==> src/rtl/mem_port_arbiter.sv <==
// Arbitrates a single-ported, LATENCY-cycle memory between instruction (I) and data (D) requesters.
// Define MEM_ARB_RR_EN for round-robin grant on simultaneous requests; default is D-over-I priority.
module mem_port_arbiter #(
    parameter int unsigned WORD_SIZE = 16,
    parameter int unsigned LATENCY   = 4
) (
    input  logic                 Clk,
    input  logic                 Reset_N,
    input  logic                 i_req,
    input  logic [WORD_SIZE-1:0] i_addr,
    output logic                 i_done,
    output logic [WORD_SIZE-1:0] i_rdata,
    input  logic                 d_req,
    input  logic                 d_we,
    input  logic [WORD_SIZE-1:0] d_addr,
    input  logic [WORD_SIZE-1:0] d_wdata,
    output logic                 d_done,
    output logic [WORD_SIZE-1:0] d_rdata,
    output logic                 mem_read,
    output logic                 mem_write,
    output logic [WORD_SIZE-1:0] mem_addr,
    output logic [WORD_SIZE-1:0] mem_wdata,
    input  logic [WORD_SIZE-1:0] mem_rdata,
    output logic                 busy
);

    typedef enum logic [1:0] {StIdle, StBusy, StResp} state_e;

    localparam logic [7:0] CntLoad = 8'(LATENCY - 1);

    state_e               state_q, state_d;
    logic [7:0]           cnt_q;
    logic                 win_d_q;   // 1 = D side owns the current transaction
    logic                 we_q;
    logic [WORD_SIZE-1:0] addr_q;
    logic [WORD_SIZE-1:0] wdata_q;
    logic [WORD_SIZE-1:0] i_rdata_q;
    logic [WORD_SIZE-1:0] d_rdata_q;
    logic                 any_req;
    logic                 grant_d;

    assign any_req = i_req | d_req;

`ifdef MEM_ARB_RR_EN
    logic last_win_d_q;

    // On a tie, favour the side that did not win the previous grant.
    assign grant_d = (i_req && d_req) ? ~last_win_d_q : d_req;

    always_ff @(posedge Clk or negedge Reset_N) begin
        if (!Reset_N) begin
            last_win_d_q <= 1'b0;
        end else if (state_q == StIdle && any_req) begin
            last_win_d_q <= grant_d;
        end
    end
`else
    assign grant_d = d_req;
`endif

    always_ff @(posedge Clk or negedge Reset_N) begin
        if (!Reset_N) begin
            state_q <= StIdle;
        end else begin
            state_q <= state_d;
        end
    end

    always_comb begin
        state_d = state_q;
        unique case (state_q)
            StIdle: if (any_req) state_d = StBusy;
            StBusy: if (cnt_q == 8'd0) state_d = StResp;
            StResp: state_d = StIdle;
            default: state_d = StIdle;
        endcase
    end

    always_ff @(posedge Clk or negedge Reset_N) begin
        if (!Reset_N) begin
            cnt_q     <= 8'd0;
            win_d_q   <= 1'b0;
            we_q      <= 1'b0;
            addr_q    <= '0;
            wdata_q   <= '0;
            i_rdata_q <= '0;
            d_rdata_q <= '0;
        end else begin
            unique case (state_q)
                StIdle: begin
                    if (any_req) begin
                        win_d_q <= grant_d;
                        we_q    <= grant_d & d_we;
                        addr_q  <= grant_d ? d_addr : i_addr;
                        wdata_q <= grant_d ? d_wdata : '0;
                        cnt_q   <= CntLoad;
                    end
                end
                StBusy: begin
                    if (cnt_q == 8'd0) begin
                        if (!we_q) begin
                            if (win_d_q) d_rdata_q <= mem_rdata;
                            else         i_rdata_q <= mem_rdata;
                        end
                    end else begin
                        cnt_q <= cnt_q - 8'd1;
                    end
                end
                default: ;
            endcase
        end
    end

    // Outputs decode straight from registers so reset drops strobes immediately.
    assign busy      = (state_q != StIdle);
    assign mem_read  = (state_q == StBusy) & ~we_q;
    assign mem_write = (state_q == StBusy) & we_q;
    assign mem_addr  = addr_q;
    assign mem_wdata = wdata_q;
    assign i_done    = (state_q == StResp) & ~win_d_q;
    assign d_done    = (state_q == StResp) & win_d_q;
    assign i_rdata   = i_rdata_q;
    assign d_rdata   = d_rdata_q;

endmodule

==> config.mk <==
export PLATFORM = asap7
export DESIGN_NAME = mem_port_arbiter
export DESIGN_NICKNAME = d
export VERILOG_FILES = /design/src/rtl/mem_port_arbiter.sv
export SDC_FILE = /design/constraint.sdc
export NUM_CORES = 1
export LEC_CHECK = 0
export ABC_AREA = 0
export BUFFER_PORTS_ARGS = -buffer_cell BUFx2_ASAP7_75t_R
export CAP_MARGIN = 0
export CORE_ASPECT_RATIO = 0.5
export CORE_MARGIN = 1
export CORE_UTILIZATION = 40
export CORNER = BC
export CTS_CLUSTER_DIAMETER = 10
export DETAILED_ROUTE_END_ITERATION = 8
export HOLD_SLACK_MARGIN = 2.0
export PLACE_DENSITY = 0.66
export SYNTH_ARGS = -nofsm -noshare
export SYNTH_HDL_FRONTEND = slang
export SYNTH_SLANG_ARGS = --single-unit
==> constraint.sdc <==
# times in ps, capacitances in fF
create_clock -name Clk -period 214 [get_ports Clk]
set_clock_uncertainty 5 [all_clocks]
set_input_delay 42.8 -clock Clk [delete_from_list [all_inputs] [get_ports Clk]]
set_output_delay 42.8 -clock Clk [all_outputs]
set_load 5 [all_outputs]
==> asap7_excerpts/config.mk <==
# Excerpt of asap7/config.mk
# A value set with ?= is a default, which the design's own settings replace.
export DONT_USE_CELLS          = *x1p*_ASAP7* *xp*_ASAP7*
export DONT_USE_CELLS          += SDF* ICG*
export IO_PLACER_H             ?= M4
export IO_PLACER_V             ?= M5
export MIN_ROUTING_LAYER       ?= M2
export MIN_CLK_ROUTING_LAYER   ?= M4
export MAX_ROUTING_LAYER       ?= M7
==> asap7_excerpts/tech.lef <==
# Excerpt of asap7/lef/asap7_tech_1x_201209.lef
LAYER M2
  TYPE ROUTING ;
  DIRECTION HORIZONTAL ;
  WIDTH 0.018 ;
  PITCH 0.045 0.036 ;
END M2
LAYER M3
  TYPE ROUTING ;
  DIRECTION VERTICAL ;
  PITCH 0.036 ;
  WIDTH 0.018 ;
END M3
LAYER M4
  TYPE ROUTING ;
  DIRECTION HORIZONTAL ;
  PITCH 0.048 ;
  WIDTH 0.024 ;
END M4
LAYER M5
  TYPE ROUTING ;
  DIRECTION VERTICAL ;
  PITCH 0.048 ;
  WIDTH 0.024 ;
END M5
LAYER M6
  TYPE ROUTING ;
  DIRECTION HORIZONTAL ;
  PITCH 0.064 ;
  WIDTH 0.032 ;
END M6
LAYER M7
  TYPE ROUTING ;
  DIRECTION VERTICAL ;
  PITCH 0.064 ;
  WIDTH 0.032 ;
  TYPE ROUTING ;
  DIRECTION VERTICAL ;
END M7
# Excerpt of asap7/lef/asap7sc7p5t_28_R_1x_220121a.lef
SITE asap7sc7p5t
  CLASS CORE ;
  SIZE 0.054 BY 0.270 ;
END asap7sc7p5t
==> asap7_excerpts/setRC.tcl <==
# Excerpt of asap7/setRC.tcl
# kohm/um and fF/um, for estimates until the routed wires are extracted.
set_layer_rc -layer M2 -resistance 4.62311E-02 -capacitance 1.84542E-01
set_layer_rc -layer M3 -resistance 3.63251E-02 -capacitance 1.53955E-01
set_layer_rc -layer M4 -resistance 2.03083E-02 -capacitance 1.89434E-01
set_layer_rc -layer M5 -resistance 1.93005E-02 -capacitance 1.71593E-01
set_layer_rc -layer M6 -resistance 1.18619E-02 -capacitance 1.76146E-01
set_layer_rc -layer M7 -resistance 1.25311E-02 -capacitance 1.47030E-01
set_wire_rc -signal -resistance 3.23151E-02 -capacitance 1.73323E-01
set_wire_rc -clock -resistance 5.13971E-02 -capacitance 1.44549E-01
==> asap7_excerpts/cells.lib <==
/* Excerpt of the cell library that the flow read, with its values unchanged. It holds, for a
   selection of cell families, the type with the most instances after synthesis (run 1). It also
   covers part of the worst setup path after synthesis (run 1). Delay tables are given for some arcs
   of that path. The other tables are samples, cut to their first index points. Units and nominal
   conditions, the same in each file, are given once. Everything else is left out. */
/* asap7/lib/NLDM/asap7sc7p5t_INVBUF_RVT_FF_nldm_220122.lib.gz */
library (asap7sc7p5t_INVBUF_RVT_FF_nldm_211120) {
  delay_model : table_lookup;
  capacitive_load_unit (1,ff);
  leakage_power_unit : "1pW";
  time_unit : "1ps";
  voltage_unit : "1V";
  nom_temperature : 0;
  nom_voltage : 0.77;
  operating_conditions (PVT_0P77V_0C) {
    process : 1;
    temperature : 0;
    voltage : 0.77;
  }
  lu_table_template (delay_template_7x7_x1) {
    variable_1 : input_net_transition;
    variable_2 : total_output_net_capacitance;
  }
  cell (BUFx6f_ASAP7_75t_R) {
    area : 0.1458;
    pin (Y) {
      direction : output;
      function : "A";
      max_capacitance : 184.32;
      timing () {
        related_pin : "A";
        timing_sense : positive_unate;
        timing_type : combinational;
        cell_rise (delay_template_7x7_x1) {
          index_1 ("5, 10, 20, 40, 80, 160, 320");
          index_2 ("2.88, 5.76, 11.52, 23.04, 46.08, 92.16, 184.32");
          values ( \
            "11.1796, 12.8783, 15.8158, 21.211, 31.6714, 52.4367, 93.878", \
            "12.7552, 14.4453, 17.3573, 22.7503, 33.1754, 54.0266, 95.4381", \
            "15.2904, 17.0001, 19.9247, 25.3504, 35.7968, 56.5456, 97.9057", \
            "18.7636, 20.5212, 23.5191, 28.9429, 39.4394, 60.216, 101.649", \
            "23.2679, 25.1298, 28.2278, 33.6601, 44.03, 64.9119, 106.453", \
            "28.7549, 30.8306, 34.1025, 39.6278, 50.11, 70.8639, 112.367", \
            "34.8474, 37.2272, 40.9109, 46.8083, 57.3144, 77.7961, 119.399" \
          );
        }
      }
    }
    pin (A) {
      direction : input;
      capacitance : 1.33316;
    }
  }
  cell (INVx1_ASAP7_75t_R) {
    area : 0.04374;
    leakage_power () {
      value : 32.6162;
    }
    pin (Y) {
      direction : output;
      function : "!A";
      max_capacitance : 46.08;
    }
    pin (A) {
      direction : input;
      capacitance : 0.683716;
    }
  }
}
/* asap7/lib/NLDM/asap7sc7p5t_OA_RVT_FF_nldm_211120.lib.gz */
library (asap7sc7p5t_OA_RVT_FF_nldm_211120) {
  cell (OA21x2_ASAP7_75t_R) {
    area : 0.10206;
    leakage_power () {
      value : 118.393;
    }
    pin (Y) {
      direction : output;
      function : "(A1 * B) + (A2 * B)";
      max_capacitance : 92.16;
    }
    pin (A1) {
      direction : input;
      capacitance : 0.618357;
    }
    pin (A2) {
      direction : input;
      capacitance : 0.64849;
    }
    pin (B) {
      direction : input;
      capacitance : 0.636321;
    }
  }
}
/* asap7/lib/NLDM/asap7sc7p5t_SIMPLE_RVT_FF_nldm_211120.lib.gz */
library (asap7sc7p5t_SIMPLE_RVT_FF_nldm_250407) {
  lu_table_template (delay_template_7x7) {
    variable_1 : input_net_transition;
    variable_2 : total_output_net_capacitance;
  }
  cell (AND4x2_ASAP7_75t_R) {
    area : 0.11664;
    pin (Y) {
      direction : output;
      function : "(A * B * C * D)";
      max_capacitance : 92.16;
      timing () {
        related_pin : "B";
        timing_sense : positive_unate;
        timing_type : combinational;
        cell_rise (delay_template_7x7) {
          index_1 ("5, 10, 20, 40, 80, 160, 320");
          index_2 ("1.44, 2.88, 5.76, 11.52, 23.04, 46.08, 92.16");
          values ( \
            "25.0869, 28.3533, 33.6849, 42.6622, 58.7168, 89.4469, 150.343", \
            "26.0284, 29.3006, 34.6245, 43.6034, 59.6647, 90.3998, 151.292", \
            "28.0405, 31.3066, 36.6259, 45.605, 61.6656, 92.4086, 153.307", \
            "31.7898, 35.1173, 40.4947, 49.5146, 65.6185, 96.3557, 157.226", \
            "37.4246, 40.7826, 46.2263, 55.3756, 71.7192, 102.561, 163.428", \
            "45.8357, 49.3269, 54.8835, 64.0628, 80.3542, 111.429, 172.51", \
            "57.8999, 61.711, 67.5984, 77.0484, 93.4662, 124.503, 185.355" \
          );
        }
      }
    }
    pin (A) {
      direction : input;
      capacitance : 0.656848;
    }
    pin (B) {
      direction : input;
      capacitance : 0.613642;
    }
    pin (C) {
      direction : input;
      capacitance : 0.611367;
    }
    pin (D) {
      direction : input;
      capacitance : 0.629098;
    }
  }
  cell (OR2x2_ASAP7_75t_R) {
    area : 0.08748;
    pin (Y) {
      direction : output;
      function : "(A) + (B)";
      max_capacitance : 92.16;
      timing () {
        related_pin : "B";
        timing_sense : positive_unate;
        timing_type : combinational;
        cell_rise (delay_template_7x7) {
          index_1 ("5, 10, 20, 40, 80, 160, 320");
          index_2 ("1.44, 2.88, 5.76, 11.52, 23.04, 46.08, 92.16");
          values ( \
            "13.5232, 15.8733, 20.0137, 27.7897, 43.0677, 73.4896, 134.273", \
            "15.043, 17.3886, 21.5341, 29.3215, 44.5975, 75.0388, 135.819", \
            "17.8193, 20.1622, 24.3099, 32.0981, 47.3896, 77.8063, 138.588", \
            "21.6832, 24.0893, 28.3038, 36.1642, 51.4196, 81.8846, 142.66", \
            "26.7702, 29.2902, 33.576, 41.4152, 56.7025, 87.1543, 147.935", \
            "33.2783, 36.071, 40.5396, 48.4281, 63.6392, 94.0728, 154.962", \
            "41.3801, 44.5787, 49.4787, 57.5926, 72.8219, 103.213, 164.019" \
          );
        }
      }
    }
    pin (A) {
      direction : input;
      capacitance : 0.574119;
    }
    pin (B) {
      direction : input;
      capacitance : 0.572042;
    }
  }
}
/* asap7/lib/NLDM/asap7sc7p5t_SEQ_RVT_FF_nldm_220123.lib */
library (asap7sc7p5t_SEQ_RVT_FF_nldm_220123) {
  power_lut_template (passive_power_template_7x1) {
    variable_1 : input_transition_time;
  }
  cell (DFFASRHQNx1_ASAP7_75t_R) {
    area : 0.37908;
    leakage_power () {
      value : 190.671;
    }
    pin (QN) {
      direction : output;
      function : "IQN";
      max_capacitance : 46.08;
    }
    pin (CLK) {
      direction : input;
      capacitance : 0.503152;
      internal_power () {
        when : "(!D * !RESETN * !SETN * !QN)";
        rise_power (passive_power_template_7x1) {
          index_1 ("5, 10");
          values ( \
            "0.3345, 0.32966" \
          );
        }
      }
    }
    pin (D) {
      direction : input;
      capacitance : 0.623429;
    }
    pin (RESETN) {
      direction : input;
      capacitance : 0.802909;
    }
    pin (SETN) {
      direction : input;
      capacitance : 1.16446;
    }
    ff (IQN,IQNN) {
      clear : "!SETN";
      clocked_on : "CLK";
      next_state : "!D";
      preset : "!RESETN";
    }
  }
}
Word level (Yosys, flattened, before mapping)
Index checks and enable logic that the tools add are counted.
{ "totals": {"rom_bits": 0, "ramBits": 0, "ff_bits": 76, "elab_cells": 39, "out_inout_bits": 69, "n_memories": 0, "latchBits": 0, "input_bits": 69} }
{ "op_classes": {"n_mul": 0, "n_addsub": 1, "mux": 8, "n_shift": 0, "bitwise": 8, "n_reduce_logical": 9, "n_lt_le_gt_ge": 0, "eq_ne": 5, "div_mod_pow": 0} }
{ "op_table": {"columns": ["op", "n"], "rows": [
  ["two-way mux 16 bit", 2],
  ["two-way mux 8 bit", 2],
  ["case mux 8 bit (2 select lines)", 1],
  ["logical NOT 8 bit", 1],
  ["AND reduction 4 bit", 2],
  ["subtractor 8 x 1 -> 8 bit, second input constant", 1],
  ["inequality test 2 bit, second input constant", 3],
  ["AND 1 bit", 5],
  ["two-way mux 2 bit", 2],
  ["case mux 2 bit (2 select lines)", 1],
  ["AND reduction 2 bit", 2],
  ["nonzero test 2 bit", 2],
  ["AND reduction 3 bit", 1],
  ["== test 2 x 1 -> 1 bit, second input constant", 1],
  ["== test 2 bit, second input constant", 1],
  ["logical NOT 2 bit", 1],
  ["inverter 1 bit", 2],
  ["OR 1 bit", 1]
]} }

Depth between registers and ports, before layout
Gate-level depths: netlist (run 1).
{ "logic_depth": {"depth_word": 3, "mapped_depth": 5, "ltp_nobuf": 4} }

Worst setup path before layout (run 1)
No wires, ideal clock.
{ "synth_timing": {"path_kind": "reg-to-reg", "start": "register cnt_q[0]", "end": "register i_rdata_q[10] (netlist: i_rdata[10])", "path_buffers": 1, "required_ps": 194.4, "slack_ps": 23.9, "arrival_time_ps": 170.5, "path_stages_with_launch": 6, "setup_ps": 14.6, "cell_sequence": "DFFASRHQNx1 -> AND4x2 -> AND5x2 -> BUFx6f -> OR2x2 -> OA21x2"} }
{ "synth_between": {"elab_chain_cells": 2} }
{ "synth_lines": {"columns": ["element", "line_no", "text"], "rows": [
  ["from (decl)", "32", "logic [7:0] cnt_q;"],
  ["from (signal assigned)", "96", "cnt_q <= CntLoad;"],
  ["from (signal assigned)", "106", "cnt_q <= cnt_q - 8'd1;"],
  ["logical NOT 8 bit", "100", "if (cnt_q == 8'd0) begin"],
  ["AND reduction 4 bit (no line)", null, null],
  ["to (signal assigned)", "103", "else i_rdata_q <= mem_rdata;"],
  ["to (decl)", "37", "logic [WORD_SIZE-1:0] i_rdata_q;"]
]} }
No other way between the ends.
A chain may end at the register's enable or synchronous reset.

Final worst setup path (run 1)
{ "layout_timing": {"start": "register state_q[1]", "end": "output port i_done"} }
{ "layout_between": {"elab_chain_cells": 2} }
{ "layout_lines": {"columns": ["element", "line_no", "text"], "rows": [
  ["from (decl)", "31", "state_e state_q, state_d;"],
  ["from (signal assigned)", "63", "state_q <= StIdle;"],
  ["from (signal assigned)", "65", "state_q <= state_d;"],
  ["== test 2 bit", "120", "assign i_done = (state_q == StResp) & ~win_d_q;"],
  ["AND 1 bit", "120", null],
  ["to (decl)", "11", "output logic i_done,"]
]} }
No other way between the ends.

Cells and area after synthesis (run 1), for the excerpt's cell types
{ "synth_cells_by_type": {"columns": ["cell", "n", "total_area_um2"], "rows": [
  ["INVx1", 93, 4.068],
  ["DFFASRHQNx1", 76, 28.810],
  ["OA21x2", 35, 3.572],
  ["OR2x2", 17, 1.487],
  ["AND4x2", 4, 0.467],
  ["BUFx6f", 3, 0.437],
  ["other types (20)", 139, 14.245],
  ["total", 367, 53.086]
]} }

Slew, load and delay along the worst setup path after synthesis (run 1)
No wires, ideal clock.
{ "synth_launch": {"path_kind": "reg-to-reg", "launch_clock_arrival_ps": 0.0} }
{ "synth_arcs": {"columns": ["cell", "pins", "edge_in_out", "in_slew_ps", "load_cap_fF", "arc_delay_ps"], "rows": [
  ["DFFASRHQNx1", "CLK to QN", "rise to rise", 0.0, 4.71, 50.9],
  ["AND4x2", "B to Y", "rise to rise", 37.9, 4.49, 37.7],
  ["AND5x2", "C to Y", "rise to rise", 21.8, 4.77, 35.8],
  ["BUFx6f", "A to Y", "rise to rise", 22.0, 5.72, 17.3],
  ["OR2x2", "B to Y", "rise to rise", 9.5, 0.64, 13.6],
  ["OA21x2", "B to Y", "rise to rise", 6.5, 0.62, 15.0]
]} }
{ "synth_path_end": {"arrival_time_ps": 170.5, "required_ps": 194.4, "slack_ps": 23.9} }

==> qor.csv, run 1 <==
metric,value,unit
outcome,"finished, final reports clean",
period_minus_slack,209,ps
worstSetupEndpointType,primary output,
cp_top_family,buffers and inverters,
drc_errors,0,
drive_gt1_share,45.6,%
irDropWorstVdd,16.4,mV
grt_usage,7.93,%
rrSetupSlack,19,ps
cts_tree,done,
ys_ff_latch,76,
path_buf_inv,3,
synth.distinct_cells,26,
synth_ff_type,DFFASRHQNx1,
yosysMostFrequentCell,INVx1,
r2r_start,cnt_q[6]$_DFFE_PN0P_,
grt_overflow,0,
die_area,186,sq um
clockRootBuffer,BUFx4,
required,166,ps
gp_congestion,0.567,
io_buffer_count,137,
start_util,41.7,%
post-dp-hpwl,871,um
nets,683,
syn-cell-area,53.1,sq um
cp_slowest_stage_delay,47,ps
m3_wirelength,556,um
via_count,4185,
tns,0,ps
synth_largest_area_cell,DFFASRHQNx1,
std_cell_rows,29,
drt_iter0_drc,96,
critPathMaxFanout,4,
slew_viol_final,0,
slew_headroom,74.0,%
synth_commonest_cells,"INVx1 (93), DFFASRHQNx1 (76), OA21x2 (35)",
power_density,44700,nW/um^2
startpoint,state_q[1]$_DFFE_PN0P_,
die_h,10.1,um
wl_m4,116,um
syn_inst,367,
rsz0062_at_grt,no,
dp_worst_setup_slack,24.6,ps
grt_max_degree,52,
first_global_vias,3961,
maxCapViolCount,0,
setup_violations,0,
routed_wl,1180,um
holdWs,4.21,ps
syn_area_per_cell,0.145,sq um
post-route-period-util,97.5,%
holdCritPathClass,input pin to register,
first_pass_iters,3,
cts_buffer_depth,2,
routed_via_density,6.18,
clock_sinks,76,
ant_nets,0,
max_freq,4.79,GHz
clk_latency,47,ps
grt_pass1_wl,1860,um
crit_type,register to primary output,
yosys_warnings,1,
p_leak,33.7,nW
hold_violations,0,
wl_m2,425,um
crit_path_start_kind,register,
coreArea,127,sq um
slowest_stage,DFFASRHQNx1,
io-pin-count,138,
syn_to_final_growth,35.3,%
htreeDepth,3,
cp.arrival,161,ps
die_w,18.3,um
numCtsBuffers,9,
worst_pin_slew,83.3,ps
crit_chain,BUFx6f -> INVx1 -> AND3x1 -> BUFx2,
routedWlPerCell,1.74,um
ys_seq_area_share,54.3,%
async_reset_ff_share,100,%
worst_slack,5.34,ps
n_antenna_cell,0,
min-delay-start,mem_rdata[2],
synth.top_cell.area_share,54.3,%
synth_area_leaders,"DFFASRHQNx1 (54%), INVx1 (7.7%), OA21x2 (6.7%)",
fillerInstances,742,
clkSlewWorstSetupHoldPaths,19,ps
[per-layer routing]
| metal | part of all wire (%) | global-route usage, % | vias up |
|---|---|---|---|
| M2 | 36 | 16.4 | 2199 |
| M6 | 0 | 0 | 0 |
| M1 | - | - | 1607 |
| M4 | 9.9 | 3.85 | 95 |
| M7 | 0 | 0 | - |
| M5 | 6.7 | 3.94 | 0 |
| M3 | 47 | 15.0 | 284 |
[flip-flops by register name (all words and copies together) (netlist names)]
signal     cells
mem_addr      16
i_rdata       16
d_rdata       16
win_d_q        1
mem_wdata     16
state_q        2
cnt_q          8
we_q           1
[cell families after synthesis]
kind of cell	Yosys count	share of synthesized area, %
AOI/OAI and AO/OA	117	23.9
xor gates and xnor gates	1	0.302
buffers and inverters	114	11.0
DFF	76	54.3
other	1	0.0824
and+or+nand+nor	58	10.4
[cell type report]
cell class	instances	area, sq um	share of cell area [%]
repair buffers	181	13.7	19.1
flip-flops and latches	76	28.8	40.1
inverters	94	4.13	5.75
tie cells	76	3.32	4.63
multi-input cells	176	18.4	25.6
clock inverters	3	0.233	0.325
clock buffers	13	1.52	2.11
well taps	58	1.69	2.35
[report_power, final]
| group | switching, W | internal (W) | leakage (nW) |
|---|---|---|---|
| Combinational | 0.00102 | 0.000808 | 23.4 |
| Sequential | 0.000118 | 0.000900 | 8.90 |
| Clock | 0.000188 | 0.000176 | 1.35 |
[worst register-to-register path, stage delays in order (launching register included)]
cell,delay [ps]
DFFASRHQNx1,56
AND4x2,34
AND5x2,45
OR2x2,26
OA21x2,15
[cells in the final DEF (no fill, tap or decap), types with 17 or more instances in the layout]
cell type and instances:
AO32x1 19, DFFASRHQNx1 76, AOI21x1 18, BUFx2 162, INVx1 93, OA21x2 35, OR2x2 17, AO21x1 22
NAND2x1 18, OA211x2 18, TIEHIx1 76
[worst paths after layout]
kind / to / cells after the start
worst max-delay path: i_done / 4
worst min-delay path: i_rdata[2]$_DFFE_PN0P_ / 2
worst max register to register: i_rdata[12]$_DFFE_PN0P_ / 4
worst min register to register: mem_addr[11]$_DFFE_PN0P_ / 1
max in group asynchronous: i_rdata[10]$_DFFE_PN0P_ / 3
min in group asynchronous: mem_addr[7]$_DFFE_PN0P_ / 2
[through the flow]
| stage | util (%) | instances | instance area [sq um] | total power, W |
|---|---|---|---|---|
| after global placement | 53.2 | 630 | 67.7 | 0.00282 |
| after global routing | 56.4 | 677 | 71.8 | 0.00333 |
| after detailed placement | 53.2 | 630 | 67.7 | 0.00283 |
| final | 56.4 | 677 | 71.8 | 0.00321 |
| after floorplan | - | 442 | 56.4 | 0.00241 |
| after CTS | 55.0 | 652 | 69.9 | 0.00321 |
[what timing repair did]
action | CTS | global route
endpoints found under the setup margin | 4 | 3
setup buffers | 3 | 3
hold buffers | 3 | 22
hold endpoints to repair | 24 | 27
gates resized for setup | 1 | 1
No activity file was read; power rests on OpenSTA's default activity.
==> inputs of run 2 (changes only) <==
Settings changed: REMOVE_ABC_BUFFERS set to 1, SETUP_SLACK_MARGIN set to 30.0.
==> qor.csv, run 2 (synthesized netlist as in run 1, its figures left out) <==
metric,value,unit,change
cp_slowest_stage_delay,45,ps,about the same
syn_to_final_growth,36.7,%,
io_buffer_count,137,,unchanged
grt_util_m4,3.27,%,-0.58 points
first_pass_iters,4,,+1
grt_use_m3,15.9,%,+0.90 points
wl_m2,484,um,+14%
die_w,18.3,um,unchanged
rr_worst_depth,5,,+1
crit_chain,BUFx6f -> BUFx6f -> AND3x1 -> BUFx3,,
maxCapViolCount,0,,unchanged
post-dp-hpwl,895,um,+2.7%
outcome,"finished, final reports clean",,
die_area,186,sq um,unchanged
hold_violations,0,,unchanged
slew_viol_final,0,,unchanged
ant_nets,0,,unchanged
final_common_cell,BUFx2,,
via_count,4316,,+3.1%
clockRootBuffer,BUFx4,,
slew_headroom,63.4,%,-11 points
grt_pass1_wl,1970,um,+6.0%
drive_gt1_share,45.9,%,+0.31 points
post-route-util,57.0,%,+0.60 points
rsz0062_at_grt,yes,,
final_cells,675,,-0.30%
slowest_stage,DFFASRHQNx1,,
worstSetupEndpointType,primary output,,
setup_violations,0,,unchanged
irDropWorstVdd,15.8,mV,-3.5%
nets,682,,-0.15%
wl_m4,122,um,+5.2%
crit_type,register to primary output,,
clock_sinks,76,,unchanged
die_h,10.1,um,unchanged
io-pin-count,138,,unchanged
start_util,41.7,%,unchanged
grt_usage,8.33,%,+0.39 points
drc_errors,0,,unchanged
routedWlPerCell,1.90,um,+9.2%
cts_buffer_depth,2,,unchanged
fillerInstances,737,,-0.67%
grt_max_degree,52,,unchanged
routed_wl,1280,um,+8.9%
crit_path_start_kind,register,,
use_m2,17.8,%,+1.4 points
period_minus_slack,203,ps,-6.01 ps
gp_congestion,0.546,,-3.5%
holdCritPathClass,input pin to asynchronous set/reset pin,,
m3_wirelength,579,um,+4.1%
htreeDepth,3,,unchanged
power_density,45900,nW/um^2,+2.8%
r2r_end,d_rdata[10]$_DFFE_PN0P_,,
worst_pin_slew,117,ps,+33.9 ps
multi_input_area,19.1,sq um,+3.6%
holdWs,3.70,ps,-0.507 ps
max_freq,4.93,GHz,+3.0%
tns,0,ps,unchanged
drt_iter0_drc,71,,-26%
r2r_start,cnt_q[3]$_DFFE_PN0P_,,
routed_via_density,6.39,,+3.4%
rrSetupSlack,25,ps,+6 ps
totalPowerFinal,0.00333,W,+3.9%
post-route-period-util,94.7,%,-2.8 points
place_inst,631,,+0.16%
crit_top_cell,BUFx6f,,
clk_latency,47,ps,about the same
final_cell_mix,"BUFx2 (136), INVx1 (91), DFFASRHQNx1 (76), TIEHIx1 (76), BUFx3 (37)",,
clkSlewWorstSetupHoldPaths,17,ps,-2 ps
cts_tree,done,,
std_cell_rows,29,,unchanged
n_antenna_cell,0,,unchanged
critPathMaxFanout,4,,unchanged
p_leak,35.4,nW,+5.1%
required,166,ps,about the same
first_global_vias,4119,,+4.0%
coreArea,127,sq um,unchanged
grt_overflow,0,,unchanged
regArea,28.8,sq um,unchanged
grt_busiest_layer,M2,,
cp.arrival,155,ps,-6 ps
numCtsBuffers,9,,unchanged
## run 2: critical path: cells and delay by family, from the launching register on
kind	cells	cell delay (ps)
AND/OR/NAND/NOR	1	17
buffers and inverters	3	45
flip-flops	1	45
## run 2: power by group
group / leakage [nW] / internal (W) / switching, W / total [W]
Combinational: 25.2 / 0.000890 / 0.00108 / 0.00197
Sequential: 8.90 / 0.000901 / 0.000117 / 0.00102
Clock: 1.24 / 0.000173 / 0.000178 / 0.000351
Total: 35.4 / 0.00196 / 0.00137 / 0.00333
## run 2: metal layers
layer  up-vias  share of wire, %
M1        1610                 -
M5           0               7.5
M2        2294                38
M6           0                 0
M4         103               9.5
M3         309                45
M7           -                 0
## run 2: worst max path at each step
stage / start / endpoint / depth (start not counted)
2_1_floorplan: state_q[1]$_DFFE_PN0P_ / mem_wdata[0]$_DFFE_PN0P_ / 3
5_1_grt: state_q[1]$_DFFE_PN0P_ / mem_read / 4
4_1_cts: state_q[1]$_DFFE_PN0P_ / mem_read / 4
3_3_place_gp: cnt_q[6]$_DFFE_PN0P_ / i_rdata[4]$_DFFE_PN0P_ / 4
3_5_place_dp: cnt_q[6]$_DFFE_PN0P_ / i_rdata[8]$_DFFE_PN0P_ / 4
6_report: state_q[1]$_DFFE_PN0P_ / mem_read / 4
## run 2: per-stage QoR
step / worst slack (ps) / area (sq um)
finish: 11.4 / 72.6
floorplan: -8.42 / 54.7
global route: 5.52 / 72.6
global placement: 26.4 / 67.7
CTS: 10.7 / 71.0
detailed placement: 23.8 / 67.7
## run 2: cell type report
type                       count  share of cell area [%]
sequential                    76                    39.7
tap                           58                    2.33
multi-input combinational    179                    26.3
clock buffer                  14                    2.13
inverter                      94                    5.73
tie                           76                    4.58
clock inverter                 1                   0.100
timing repair buffer         177                    19.2
## run 2: repair_timing
item / CTS / global route
hold endpoints to repair: 0 / 1
endpoints found under the setup margin: 50 / 57
setup buffers: 11 / 14
cloned: 2 / 1
pin swaps: 4 / 5
hold buffers: 0 / 1
gates resized for setup: 14 / 7
==> inputs of run 3 (changes only) <==
Settings changed: BUFFER_PORTS_ARGS -buffer_cell BUFx2_ASAP7_75t_R to unset, DONT_BUFFER_PORTS set to 1, PLACE_DENSITY 0.66 to unset.
Clock period 214 ps to 250 ps, I/O delays scaled along.
==> qor.csv, run 3 (synthesized netlist as in run 1, its figures left out) <==
metric,value,unit,change
outcome,"finished, final reports clean",,
grt_util_m4,3.89,%,+0.62 points
post-dp-hpwl,768,um,-14%
worstSetupEndpointType,primary output,,
r2r_start,cnt_q[0]$_DFFE_PN0P_,,
required,195,ps,+29 ps
crit_top_cell,BUFx3,,
final_common_cell,INVx1,,
nets,560,,-18%
routed_via_density,6.82,,+6.6%
clkSlewWorstSetupHoldPaths,19,ps,+2 ps
netSwitchingFraction,42.4,%,+1.3 points
htreeDepth,3,,unchanged
cp.arrival,159,ps,+4 ps
start_util,41.7,%,unchanged
slew_viol_final,0,,unchanged
drc_errors,0,,unchanged
totalPowerFinal,0.00258,W,-23%
final_cell_mix,"INVx1 (92), DFFASRHQNx1 (76), TIEHIx1 (76)",,
p_clk_share,14.5,%,+4.0 points
slowest_stage,DFFASRHQNx1,,
comb_power_share,51.4,%,-7.6 points
period_minus_slack,214,ps,
use_m2,17.7,%,-0.14 points
internal_power,0.00148,W,-24%
first_global_vias,3526,,-14%
cts_tree,done,,
die_w,18.3,um,unchanged
clock_sinks,76,,unchanged
maxCapViolCount,0,,unchanged
via_count,3777,,-12%
std_cell_rows,29,,unchanged
critPathMaxFanout,10,,+6
io-pin-count,138,,unchanged
grt_overflow,0,,unchanged
grt_max_degree,77,,+48%
crit_type,register to primary output,,
startpoint,state_q[1]$_DFFE_PN0P_,,
irDropWorstVdd,11.3,mV,-28%
crit_chain,BUFx3 -> BUFx3 -> AND3x2,,
holdCritPathClass,input pin to register,,
power_frac_seq,34.1,%,+3.6 points
syn_to_final_growth,18.8,%,
ant_nets,0,,unchanged
grt_pass1_wl,1790,um,-9.3%
max_freq,4.67,GHz,
numCtsBuffers,9,,unchanged
rsz0062_at_grt,no,,
io_buffer_count,0,,-100%
p_sw,0.00109,W,-20%
drt_iter0_drc,78,,+9.9%
gp_congestion,0.536,,-1.9%
die_h,10.1,um,unchanged
power_density,40800,nW/um^2,-11%
crit_path_start_kind,register,,
clk_latency,47,ps,about the same
post-route-period-util,85.6,%,
routed_wl,1170,um,-8.8%
grt_use_m3,13.6,%,-2.3 points
routedWlPerCell,2.11,um,+11%
slew_headroom,63.6,%,+0.19 points
min-delay-start,i_addr[9],,
die_area,186,sq um,unchanged
p_leak,28.1,nW,-21%
grt_busiest_layer,M2,,
cts_buffer_depth,2,,unchanged
first_pass_iters,4,,unchanged
tns,0,ps,unchanged
drive_gt1_share,32.7,%,-13 points
setup_violations,0,,unchanged
cp_slowest_stage_delay,45,ps,about the same
grt_usage,7.70,%,-0.62 points
coreArea,127,sq um,unchanged
worst_pin_slew,117,ps,-0.615 ps
hold_violations,0,,unchanged
n_antenna_cell,0,,unchanged
clockRootBuffer,BUFx4,,
[run 3: changes by cell type in the layout (fill, tap and decap cells not counted), moves of 3 or more]
cell and delta:
BUFx2 -86, BUFx3 -32, BUFx6f -4, BUFx12 +3
[run 3: worst max-delay path, delay by kind of cell, from the launching register on]
kind          cells  cell delay, ps
flops             1              45
buf+inv           2              35
simple gates      1              30
[run 3: metal layers]
layer | up-vias | wire [um] | part of all wire, %
M2 | 2060 | 459 | 39
M7 | - | 0 | 0
M6 | 0 | 0 | 0
M5 | 0 | 74 | 6.3
M3 | 270 | 502 | 43
M1 | 1361 | - | -
M4 | 86 | 133 | 11
[run 3: timing repair]
| item | in CTS | in global routing |
|---|---|---|
| endpoints found under the hold margin | 126 | 9 |
| setup buffers | 4 | 0 |
| setup endpoints to repair | 5 | 3 |
| hold buffers | 48 | 3 |
[run 3: power by group through the flow]
stage,registers [W],clock network [W],logic [W]
floorplan,0.000890,0,0.00112
global placement,0.000902,0,0.00123
detailed placement,0.000903,0,0.00124
CTS,0.000879,0.000379,0.00133
global route,0.000888,0.000391,0.00138
finish,0.000878,0.000373,0.00133
[run 3: per-stage QoR]
step	instance area (sq um)	util (%)	hold slack, ps	worst slack (ps)	std cells
3_3_place_gp	56.7	44.6	31.3	45.1	483
5_1_grt	63.1	49.6	5.19	30.9	554
6_report	63.1	49.6	8.81	36.0	554
4_1_cts	62.8	49.4	2.04	30.5	551
3_5_place_dp	56.7	44.6	30.7	41.6	483
2_1_floorplan	54.7	-	28.1	27.6	422
[run 3: cell type report]
class / instances / area [sq um]
inverters: 94 / 4.14
well taps: 58 / 1.69
clock buffers: 13 / 1.85
fillers: 666 / 64.2
flip-flops and latches: 76 / 28.8
multi-input cells: 176 / 18.4
tie cells: 76 / 3.32
repair buffers: 58 / 4.55
clock inverters: 3 / 0.277
[run 3: worst paths after layout]
kind	endpoint	slack, ps	depth (start not counted)
setup / recovery	mem_write	36	3
max in group asynchronous	d_rdata[10]$_DFFE_PN0P_	187	2
min in group asynchronous	mem_addr[12]$_DFFE_PN0P_	13	2
setup reg to reg	d_rdata[15]$_DFFE_PN0P_	39	5
hold / removal	mem_addr[9]$_DFFE_PN0P_	9	3
hold reg to reg	mem_addr[1]$_DFFE_PN0P_	34	1
